[src/rtl/draw_scheduler.sv]
// draw_scheduler: upstream sequencer for the rectangle draw engine.
// Game logic pushes draw requests into a small FIFO. Each request is issued
// in turn: load the engine (IDLE->LOAD), run it until eng_done (RUN), then
// give the engine one cleared cycle (FLUSH) before the next request.
//
// Optional feature: define DRAW_SCHED_TIMEOUT_EN to enable the RUN watchdog.
// Without it, timeout_err is tied low and RUN waits for eng_done indefinitely.
//
// Ports:
//   clk, reset        clock, asynchronous active-low reset
//   req_valid/ready   request handshake (ready = FIFO not full)
//   req_x/y/w/h/c     request origin, size codes and colour
//   obj_x/y/w/h/c     registered object presented to the engine
//   eng_reset_n       low = engine latches obj_x/obj_y and clears
//   eng_enable        engine step enable
//   eng_done          engine finished (registered in the engine)
//   plot              VGA write enable for the engine's current pixel
//   busy              active object or queued requests present
//   timeout_err       1-cycle pulse on watchdog abort
module draw_scheduler #(
   parameter int unsigned DEPTH   = 8,
   parameter int unsigned ADDR_W  = 3,
   parameter int unsigned TIMEOUT = 1200
) (
   input  logic       clk,
   input  logic       reset,
   input  logic       req_valid,
   output logic       req_ready,
   input  logic [7:0] req_x,
   input  logic [6:0] req_y,
   input  logic [4:0] req_w,
   input  logic [4:0] req_h,
   input  logic [2:0] req_c,
   output logic [7:0] obj_x,
   output logic [6:0] obj_y,
   output logic [4:0] obj_w,
   output logic [4:0] obj_h,
   output logic [2:0] obj_c,
   output logic       eng_reset_n,
   output logic       eng_enable,
   input  logic       eng_done,
   output logic       plot,
   output logic       busy,
   output logic       timeout_err
);

   localparam int unsigned ENTRY_W = 28;

   typedef enum logic [1:0] {
      S_IDLE,
      S_LOAD,
      S_RUN,
      S_FLUSH
   } state_t;

   state_t              r_state;
   state_t              w_next;

   logic [ENTRY_W-1:0]  r_mem [DEPTH];
   logic [ADDR_W-1:0]   r_wptr;
   logic [ADDR_W-1:0]   r_rptr;
   logic [ADDR_W:0]     r_count;
   logic                w_full;
   logic                w_empty;
   logic                w_push;
   logic                w_pop;
   logic                w_abort;
   logic [ENTRY_W-1:0]  w_head;

   // Full is decoded from the registered count only, so a pop in the same
   // cycle never opens a slot for a push.
   assign w_full    = (r_count == (ADDR_W+1)'(DEPTH));
   assign w_empty   = (r_count == '0);
   assign req_ready = !w_full;
   assign w_push    = req_valid && !w_full;
   assign w_pop     = (r_state == S_IDLE) && !w_empty;
   assign w_head    = r_mem[r_rptr];
   assign busy      = (r_state != S_IDLE) || !w_empty;

   // Storage needs no reset: only entries covered by r_count are ever read.
   always_ff @(posedge clk) begin
      if (w_push) begin
         r_mem[r_wptr] <= {req_x, req_y, req_w, req_h, req_c};
      end
   end

   always_ff @(posedge clk or negedge reset) begin
      if (!reset) begin
         r_wptr  <= '0;
         r_rptr  <= '0;
         r_count <= '0;
      end else begin
         if (w_push) r_wptr <= r_wptr + ADDR_W'(1);
         if (w_pop)  r_rptr <= r_rptr + ADDR_W'(1);
         case ({w_push, w_pop})
            2'b10:   r_count <= r_count + (ADDR_W+1)'(1);
            2'b01:   r_count <= r_count - (ADDR_W+1)'(1);
            default: r_count <= r_count;
         endcase
      end
   end

   // Object registers change only on the IDLE->LOAD edge.
   always_ff @(posedge clk or negedge reset) begin
      if (!reset) begin
         obj_x <= '0;
         obj_y <= '0;
         obj_w <= '0;
         obj_h <= '0;
         obj_c <= '0;
      end else if (w_pop) begin
         {obj_x, obj_y, obj_w, obj_h, obj_c} <= w_head;
      end
   end

`ifdef DRAW_SCHED_TIMEOUT_EN
   localparam int unsigned TCNT_W = $clog2(TIMEOUT + 1);

   logic [TCNT_W-1:0] r_tcnt;
   logic              r_timeout_err;

   // Abort on the TIMEOUT-th RUN cycle; the error pulse lands in FLUSH,
   // where plot is already low.
   assign w_abort = (r_state == S_RUN) && !eng_done &&
                    (r_tcnt == TCNT_W'(TIMEOUT - 1));

   always_ff @(posedge clk or negedge reset) begin
      if (!reset) begin
         r_tcnt        <= '0;
         r_timeout_err <= 1'b0;
      end else begin
         r_timeout_err <= w_abort;
         if (r_state == S_LOAD) begin
            r_tcnt <= '0;
         end else if (r_state == S_RUN) begin
            r_tcnt <= r_tcnt + TCNT_W'(1);
         end
      end
   end

   assign timeout_err = r_timeout_err;
`else
   assign w_abort     = 1'b0;
   assign timeout_err = 1'b0;
`endif

   always_ff @(posedge clk or negedge reset) begin
      if (!reset) begin
         r_state <= S_IDLE;
      end else begin
         r_state <= w_next;
      end
   end

   always_comb begin
      w_next      = r_state;
      eng_reset_n = 1'b0;
      eng_enable  = 1'b0;
      plot        = 1'b0;
      case (r_state)
         S_IDLE: begin
            if (!w_empty) w_next = S_LOAD;
         end
         S_LOAD: begin
            w_next = S_RUN;
         end
         S_RUN: begin
            eng_reset_n = 1'b1;
            eng_enable  = 1'b1;
            plot        = !eng_done;
            if (eng_done || w_abort) w_next = S_FLUSH;
         end
         S_FLUSH: begin
            w_next = S_IDLE;
         end
         default: begin
            w_next = S_IDLE;
         end
      endcase
   end

endmodule

[config.mk]
export PLATFORM = ihp-sg13g2
export DESIGN_NAME = draw_scheduler
export DESIGN_NICKNAME = d
export VERILOG_FILES = /design/src/rtl/draw_scheduler.sv
export SDC_FILE = /design/constraint.sdc
export NUM_CORES = 1
export LEC_CHECK = 0
export BUFFER_PORTS_ARGS = -buffer_cell sg13g2_buf_1
export CAP_MARGIN = 5
export CORE_MARGIN = 20
export CORE_UTILIZATION = 40
export DETAILED_ROUTE_END_ITERATION = 6
export MAX_ROUTING_LAYER = Metal4
export PLACE_DENSITY = 0.61
export SLEW_MARGIN = 40
export SYNTH_ARGS = -nofsm -noshare
export SYNTH_HDL_FRONTEND = slang
export SYNTH_SLANG_ARGS = --single-unit
[constraint.sdc]
create_clock -name clk -period 2.1 [get_ports clk]
set_clock_uncertainty 0.1 [all_clocks]
set_input_delay 0.42 -clock clk [delete_from_list [all_inputs] [get_ports clk]]
set_output_delay 0.42 -clock clk [all_outputs]
set_load 0.01 [all_outputs]
# Word-level counts from Yosys, hierarchy flattened
# Memories as Yosys holds them, arrays and structs flattened. A register that Yosys moved wholly into a read port is not among the register bits.
# Cells that the tools add are included.
classes:
  addsub: 4
  multipliers: 0
  div_mod_pow: 0
  order_cmp: 0
  eq_ne: 8
  shifts: 0
  n_mux: 8
  n_bitwise: 0
  reduce_logical: 12
ops:
  columns: ["operator", "count"]
  rows:
  - ["2-bit one-hot mux with 4 select lines", 1]
  - ["4-bit one-hot mux with 2 select lines", 1]
  - ["3-bit by 1-bit adder with 3-bit output (second input constant)", 2]
  - ["2-bit == test (second input constant)", 3]
  - ["4-bit by 1-bit adder with 4-bit output (second input constant)", 1]
  - ["2-bit by 1-bit == test with 1-bit output (second input constant)", 2]
  - ["4-bit == test (second input constant)", 1]
  - ["1-bit zero test", 4]
  - ["4-bit zero test", 1]
  - ["1-bit 2-to-1 mux", 4]
  - ["2-bit 2-to-1 mux", 2]
  - ["2-bit != test (second input constant)", 2]
  - ["2-bit nonzero test", 2]
  - ["4-bit by 1-bit subtractor with 4-bit output (second input constant)", 1]
  - ["1-bit logical AND", 2]
  - ["2-bit zero test", 1]
  - ["2-bit AND reduction", 1]
  - ["1-bit logical OR", 1]
totals:
  regBits: 12
  latchBits: 0
  mem_bits_rw: 224
  romBits: 0
  in_bits: 32
  out_inout_bits: 34
  elab_cells: 37
  mem_count: 1
memory_table:
  columns: ["memory", "depth", "word_bits", "read_ports", "rd_ports_with_merged_regs", "write_ports", "line", "text"]
  rows:
  - ["r_mem", 8, 28, 1, 1, 1, "59", "logic [ENTRY_W-1:0] r_mem [DEPTH];"]

# Logic depth before layout (Yosys ltp)
# Gate-level depths: netlist of run 1.
depth:
  word_depth: 5
  ltp_mapped: 8
  depth_no_buf: 4

# Worst setup path after synthesis of run 1
# Ideal clock, no wire load.
synth_path:
  kind: "input port to flip-flop"
  start: "input port req_valid"
  end: "memory r_mem[0][0]"
  setup_time_ps: 122
  t_arrival_ps: 1216
  required_time_ps: 1878
  path_slack_ps: 662
  cell_stages: 8
  path_buffers: 4
  cell_sequence: "buf_4 > inv_2 > a21o_1 > buf_4 > nor4_2 > buf_8 > buf_8 > mux2_1"
synth_between:
  elab_chain_len: 3
synth_lines:
  columns: ["element", "line", "text"]
  rows:
  - ["start, declared", "27", "input logic req_valid,"]
  - ["1-bit logical AND", "75", "assign w_push = req_valid && !w_full;"]
  - ["1-bit 2-to-1 mux", "82", "if (w_push) begin"]
  - ["1-bit 2-to-1 mux (implied by the code)", "83", "r_mem[r_wptr] <= {req_x, req_y, req_w, req_h, req_c};"]
  - ["end, declared", "59", null]
# Every way passes these cells.

# Worst setup path after layout of run 1
layout_path:
  start: "register r_state[0]"
  end: "output port busy"
layout_between:
  elab_chain_len: 2
layout_lines:
  columns: ["element", "line", "text"]
  rows:
  - ["start, declared", "56", "state_t r_state;"]
  - ["start signal, assigned", "151", "r_state <= w_next;"]
  - ["2-bit nonzero test", "78", "assign busy = (r_state != S_IDLE) || !w_empty;"]
  - ["1-bit logical OR", "78", null]
  - ["end, declared", "43", "output logic busy,"]
# Every way passes these cells.

==> results of run 1 <==
## synth_stat cells
library cell / n
nor4_2: 4
a21oi_2: 2
nor2_2: 1
or2_1: 1
buf_16: 8
a221oi_1: 2
and4_1: 1
and3_1: 1
inv_1: 2
dfrbpq_1: 264
nor4_1: 1
xnor2_1: 5
tiehi: 1
nor2_1: 10
nor2b_1: 4
and2_1: 1
inv_2: 1
nand2_1: 5
buf_8: 13
buf_2: 11
nor3_1: 2
xor2_1: 2
o21ai_1: 1
a21o_1: 3
buf_1: 46
mux2_1: 366
mux4_1: 28
nor2b_2: 1
a21oi_1: 3
buf_4: 9
tielo: 1
nand4_1: 4
nand3_1: 3
## placed cells by master, fill, tap and decap left out, types with 4 or more instances in the layout
cell type and count:
buf_16 40, nor4_2 4, buf_8 10, mux2_1 366, tiehi 224, buf_1 121, mux4_1 28, nor2_1 10
dfrbpq_1 264, nand4_1 4, nor2b_1 4, buf_2 26, xnor2_1 5, nand2_1 5
## worst max-delay path: cells and delay by family (launching register included)
family                 cells  cell delay [ns]
DFF                        1             0.21
and+or+nand+nor            2             0.46
buffers and inverters      1             0.11
## registers in the layout, summed over array words and instances (netlist names)
name / count
r_state: 2
obj_h: 5
r_mem: 224
obj_c: 3
obj_y: 7
obj_x: 8
obj_w: 5
r_wptr: 3
r_rptr: 3
r_count: 4
## cell families after synthesis
kind of cell,share of synthesized area (%)
AO/OA/AOI/OAI,0.588
XOR/XNOR,0.451
buffers and inverters,5.55
flip-flops,57.4
multiplexers,34.2
other,0.0644
AND/OR/NAND/NOR,1.78
## report_power, final
group          internal [mW]  switching [mW]
clock                   3.07            1.52
combinational           3.74            2.04
sequential              10.3           0.907
total                   17.1            4.47
## per-layer routing
layer	vias to the layer above	share of wire, %	track usage (%)
Metal1	3581	-	-
Metal2	2892	51	14.1
Metal3	21	49	11.1
Metal4	0	0.18	0
Metal5	-	0	-
## cell type report
type / count / area [sq um] / share of cell area [%]
Sequential cell: 264 / 12900 / 49.5
Multi-Input combinational cell: 451 / 8340 / 31.9
Clock buffer: 49 / 2030 / 7.75
Tie cell: 225 / 1630 / 6.25
Timing Repair Buffer: 151 / 1180 / 4.52
Inverter: 3 / 18.1 / 0.0694
## worst max path at each step
stage,slack [ns],end,startpoint,cells past startpoint
after detailed placement,0.26,r_mem[3][5],req_valid,7
after global placement,0.32,r_mem[4][10],req_valid,6
final,0.50,busy,r_state[0],3
after global routing,0.38,busy,r_state[0],3
after CTS,0.47,busy,r_state[0],3
after floorplan,0.66,r_mem[0][0],req_valid,8
==> results.cfg, run 1 <==
[global_routing]
track_usage_pct = 8.60
overflow = 0
grt_pass1_vias = 7620
grt_max_degree = 9
grt_pass1_wl_um = 55200
antenna_found_initial = 0

[status]
run_status = completed

[synth]
ys_seq_elements = 264
syn_area_sq_um = 22500
yosysTopAreaCell = dfrbpq_1
synth_top_area_share_pct = 57.4
synth_seq_area_share_pct = 57.4
syn_inst = 807
synth_cell_types = 33
ys_warn_count = 1
synthTopCellsByArea = dfrbpq_1 57%, mux2_1 29%, mux4_1 4.7%
avgSynthCellArea_sq_um = 27.9

[cts]
cts_resized = 0
clk_latency_ns = 0.31
hold_buffers = 0
clk_pin_slew_ns = 0.02
htreeDepth = 3
root_buffer = buf_8
cts.path.max_buffers = 3
cts-buffers-inserted = 42
cts_tree = built
cts_sinks = 264
cts_setup_buffers = 0

[placement]
placed_cell_area_sq_um = 24100
pre_cts_slack_ns = 0.263
gp_congestion = 0.591
place_inst = 1094
port_buffers = 64
detailed_place_hpwl_um = 26100

[worst_setup_path]
reg2reg_to = r_mem[7][24]
crit_required_ns = 1.58
cp-end-kind = output port
slowest_delay_ns = 0.34
rrSetupSlack_ns = 0.54
crit_fanout = 5
crit_chain = nor4_1 -> nand2_1 -> buf_1
r2r_start = r_count[3]
crit_arrival_ns = 1.08
start_kind = flip-flop
path_class = reg2out
r2r_cells = 6
slowest_stage = nor4_1

[route]
drtPass1Iterations = 4
wl_metal2_um = 18200
drcViolationCount = 0
drt_first_iter_violations = 166
wl_metal4_um = 65
viasPerCell = 5.68
wl_metal3_um = 17400
wl_per_cell_um = 31.2
ant_nets = 0
vias = 6494
routed_wl_um = 35700

[die]
chipWidth_um = 277
die_area_sq_um = 76900
ios = 66
coreArea_sq_um = 55600
initial_utilization_pct = 40.6
taps = 0
die_y_um = 277
row_count = 62

[finish]
fin_nets = 1170
fill_cells = 3042
final_util_pct = 47.0
num_antenna_cells = 0
synthToLayoutAreaGrowth_pct = 15.9
fin_cells = 1143
drive_gt1_share_pct = 7.70
final_cell_area_sq_um = 26100

[sta]
fin_crit_ns = 1.60
slew_headroom_pct = 85.8
layout_setup_ws_ns = 0.504
timing.fmax_mhz = 627
finalSetupViolCount = 0
setup_tns_ns = 0
drv_slew = 0
rsz0062_at_grt = false
timing.hold.ws_ns = 0.203
tightestPinTransition_ns = 0.356
drv_fanout = 0
finalCritPeriodShare_pct = 76.0
hold_viol_final = 0

[flow_run]
maxCapViolCount = 0

[min_path]
hp-start = r_state[1]
worst_hold_path.endpoint = r_state[1]
hp-class = reg2reg
whs_path_depth = 1

[pwr]
power_density_nw_per_um2 = 826
vdd_drop_max_uv = 7410
total_power_mw = 21.6
p_leak_nw = 2030
(Power assumes the default switching activity.)
==> inputs of run 2 (changes only) <==
- clock period: 2.1 -> 1.6 ns (I/O delays scaled with it)
==> results.cfg, run 2 (synthesized netlist as in run 1, its figures left out) <==
[cts]
root_buffer = buf_8
cts_setup_buffers = 0
cts.path.max_buffers = 3
htreeDepth = 3
cts-buffers-inserted = 42
cts_tree = built
hold_buffers = 0
clk_latency_ns = 0.31
clk_pin_slew_ns = 0.03
cts_sinks = 264
cts_resized = 1

[die]
die_area_sq_um = 76900
row_count = 62
taps = 0
ios = 66
initial_utilization_pct = 40.6
die_y_um = 277
coreArea_sq_um = 55600
chipWidth_um = 277

[route]
viasPerCell = 5.71
drt_first_iter_violations = 158
routed_wl_um = 35500
drtPass1Iterations = 4
wl_per_cell_um = 31.0
drcViolationCount = 0
vias = 6553
ant_nets = 0

[finish]
top_regs = r_mem (224), obj_x (8), obj_y (7)
fill_cells = 2983
mostFrequentLayoutCells = 366 x mux2_1, 264 x dfrbpq_1, 224 x tiehi, 92 x buf_1, 40 x buf_16
num_antenna_cells = 0
drive_gt1_share_pct = 10.6
top_register = r_mem
final_common_cell = mux2_1
synthToLayoutAreaGrowth_pct = 18.0
fin_nets = 1174
largest_reg_flops = 224

[global_routing]
overflow = 0
grt_max_degree = 9
antenna_found_initial = 0
grtUsagemetal4_pct = 0
top_usage_layer = Metal2
grtUsagemetal3_pct = 10.7
grt_pass1_vias = 7519
track_usage_pct = 8.48
grt_pass1_wl_um = 54400
grt_use_metal2_pct = 14.2

[worst_setup_path]
slowest_stage = nor4_2
start_kind = flip-flop
crit_fanout = 8
cp-end-kind = output port
crit_required_ns = 1.18
slowest_delay_ns = 0.23
cp_common_cell = buf_1
path_class = reg2out
crit_arrival_ns = 1.04
crit_chain = buf_1 -> nor4_2 -> nand2_1 -> buf_1

[placement]
pre_cts_slack_ns = 0.0855
port_buffers = 64
gp_congestion = 0.592
detailed_place_hpwl_um = 25700

[pwr]
vdd_drop_max_uv = 12400
power_density_nw_per_um2 = 1080
p_leak_nw = 2020

[min_path]
hp-class = in2reg

[sta]
drv_slew = 0
layout_setup_ws_ns = 0.137
tightestPinTransition_ns = 0.311
fin_crit_ns = 1.46
finalSetupViolCount = 0
drv_fanout = 0
finalCritPeriodShare_pct = 91.5
hold_viol_final = 0
rsz0062_at_grt = false
setup_tns_ns = 0
timing.fmax_mhz = 683
slew_headroom_pct = 87.6

[flow_run]
maxCapViolCount = 0

[status]
run_status = completed
-- run 2: layout make-up --
type	instances	area (sq um)	share of cell area, %
multi-input cells	451	8350	31.4
flip-flops and latches	264	12900	48.6
inverters	3	18.1	0.0682
tie cells	225	1630	6.14
clock buffers	49	2030	7.62
repair buffers	155	1640	6.15
-- run 2: worst paths after layout --
path | start | end | slack (ns) | cells past startpoint
hold / removal | eng_done | r_state[0] | 0.11 | 2
min in group asynchronous | reset | r_count[3] | 0.30 | 1
setup / recovery | r_count[0] | busy | 0.14 | 4
hold reg to reg | r_state[1] | r_state[1] | 0.21 | 1
max in group asynchronous | reset | r_wptr[0] | 0.84 | 3
setup reg to reg | r_count[2] | r_mem[3][26] | 0.15 | 6
-- run 2: per-layer routing --
metal / routed length, um / vias up
Metal4: 62 / 0
Metal2: 18500 / 2952
Metal3: 17000 / 6
Metal1: - / 3595
Metal5: 0 / -
-- run 2: power by group --
part           internal (mW)  total [mW]  switching, mW
logic                   5.17        7.90           2.73
registers               13.5        14.7           1.16
clock network           4.03        6.03           2.00
-- run 2: worst max-delay path: cells and delay by family (launching register included) --
kind                   cells  cell delay, ns
and+or+nand+nor            2            0.31
DFF                        1            0.18
buffers and inverters      2            0.25
-- run 2: stage by stage --
step                cell area [sq um]  hold slack, ns  cells  util, %  power (mW)
floorplan                       24200           0.175   1030        -        20.9
global placement                24600           0.197   1098     44.2        22.7
detailed placement              24600           0.193   1098     44.2        22.8
CTS                             26600          0.0808   1147     47.9        28.9
global route                    26600          0.0783   1147     47.9        29.9
finish                          26600           0.108   1147     47.9        28.6
==> inputs of run 3 (changes only) <==
- CORE_UTILIZATION: 40 -> 30
- PLACE_DENSITY: 0.61 -> 0.49
- TNS_END_PERCENT: default -> 50
==> results.cfg, run 3 (synthesized netlist as in run 1, its figures left out) <==
[min_path]
hp-class = in2reg
whs_path_depth = 2

[sta]
slew_headroom_pct = 81.6
tightestPinTransition_ns = 0.460
finalSetupViolCount = 0
drv_fanout = 0
timing.fmax_mhz = 673
setup_tns_ns = 0
timing.hold.ws_ns = 0.108
drv_slew = 0
rsz0062_at_grt = false
finalCritPeriodShare_pct = 92.8
hold_viol_final = 0
fin_crit_ns = 1.49

[pwr]
p_sw_share_pct = 20.9
power_density_nw_per_um2 = 1080
seqPwrFrac_pct = 51.0
vdd_drop_max_uv = 9490
p_switching_mw = 6.01
comb_power_share_pct = 27.9
pwr-share-clk_pct = 21.2
p_leak_nw = 3110
internal-power_mw = 22.8

[global_routing]
antenna_found_initial = 0
grt_pass1_vias = 7602
grt_pass1_wl_um = 58300
grtUsagemetal3_pct = 9.30
overflow = 0
grtUsagemetal4_pct = 0
grt_use_metal2_pct = 11.8
grt_max_degree = 9
top_usage_layer = Metal2
track_usage_pct = 7.22

[die]
coreArea_sq_um = 73400
die_y_um = 314
die_area_sq_um = 98700
row_count = 71
initial_utilization_pct = 30.7
taps = 0
chipWidth_um = 314
ios = 66

[finish]
final_common_cell = mux2_1
final_cell_area_sq_um = 26700
num_antenna_cells = 0
largest_reg_flops = 224
synthToLayoutAreaGrowth_pct = 18.5
fill_cells = 4456
final_util_pct = 36.4
fin_cells = 1149
fin_nets = 1176
drive_gt1_share_pct = 10.4
top_register = r_mem
mostFrequentLayoutCells = 366 x mux2_1, 264 x dfrbpq_1, 224 x tiehi, 96 x buf_1, 42 x buf_16
top_regs = r_mem (224), obj_x (8), obj_y (7)

[worst_setup_path]
r2r_cells = 6
start_kind = flip-flop
cp-end-kind = output port
crit_chain = buf_1 -> nor4_2 -> nand2_1 -> buf_1
crit_fanout = 8
slowest_delay_ns = 0.24
crit_required_ns = 1.18
crit_arrival_ns = 1.07
slowest_stage = nor4_2
path_class = reg2out
cp_common_cell = buf_1

[cts]
cts.path.max_buffers = 3
clk_latency_ns = 0.31
clk_pin_slew_ns = 0.03
cts-buffers-inserted = 42
cts_tree = built
htreeDepth = 3
root_buffer = buf_8
cts_sinks = 264
hold_buffers = 0
cts_resized = 1
cts_setup_buffers = 0

[placement]
port_buffers = 64
gp_congestion = 0.573
detailed_place_hpwl_um = 27600
placed_cell_area_sq_um = 24700
place_inst = 1100

[route]
routed_wl_um = 38500
drtPass1Iterations = 4
vias = 6553
wl_per_cell_um = 33.5
drcViolationCount = 0
drt_first_iter_violations = 153
ant_nets = 0
viasPerCell = 5.70

[flow_run]
maxCapViolCount = 0

[status]
run_status = completed
==> run 3: cell type report <==
class / count / area [sq um] / share of cell area, %
Sequential cell: 264 / 12900 / 48.4
Timing Repair Buffer: 157 / 1740 / 6.52
Clock buffer: 49 / 2030 / 7.59
Tie cell: 225 / 1630 / 6.11
Inverter: 3 / 18.1 / 0.0679
Multi-Input combinational cell: 451 / 8350 / 31.3
==> run 3: routing by layer <==
| layer | routed length (um) | part of all wire, % | vias up |
|---|---|---|---|
| Metal1 | - | - | 3605 |
| Metal4 | 26 | 0.068 | 0 |
| Metal2 | 19900 | 52 | 2940 |
| Metal5 | 0 | 0 | - |
| Metal3 | 18600 | 48 | 8 |
==> run 3: critical path: cells and delay by family (launching register included) <==
kind | cells | cell delay (ns)
flops | 1 | 0.18
simple gates | 2 | 0.32
buf+inv | 2 | 0.26
==> run 3: path summary, 6_finish.rpt <==
path / start / to / slack (ns)
setup / recovery: r_count[0] / busy / 0.11
hold / removal: eng_done / r_state[0] / 0.11
setup reg to reg: r_count[1] / r_mem[6][19] / 0.18
hold reg to reg: obj_c[2] / obj_c[2] / 0.21
max in group asynchronous: reset / r_count[2] / 0.53
min in group asynchronous: reset / obj_c[2] / 0.50
==> run 3: power groups by stage <==
| stage | Combinational, mW | Sequential (mW) | Clock, mW |
|---|---|---|---|
| 6_report | 8.02 | 14.7 | 6.09 |
| 3_3_place_gp | 8.14 | 14.8 | 0 |
| 3_5_place_dp | 8.17 | 14.8 | 0 |
| 4_1_cts | 8.21 | 14.7 | 6.20 |
| 2_1_floorplan | 6.57 | 14.4 | 0 |
| 5_1_grt | 8.77 | 15.0 | 6.44 |
==> run 3: through the flow <==
| stage | setup WS [ns] | total power, mW |
|---|---|---|
| 5_1_grt | 0.0136 | 30.2 |
| 3_5_place_dp | 0.0177 | 23.0 |
| 4_1_cts | 0.0718 | 29.1 |
| 2_1_floorplan | 0.262 | 20.9 |
| 6_report | 0.115 | 28.8 |
| 3_3_place_gp | 0.0502 | 22.9 |
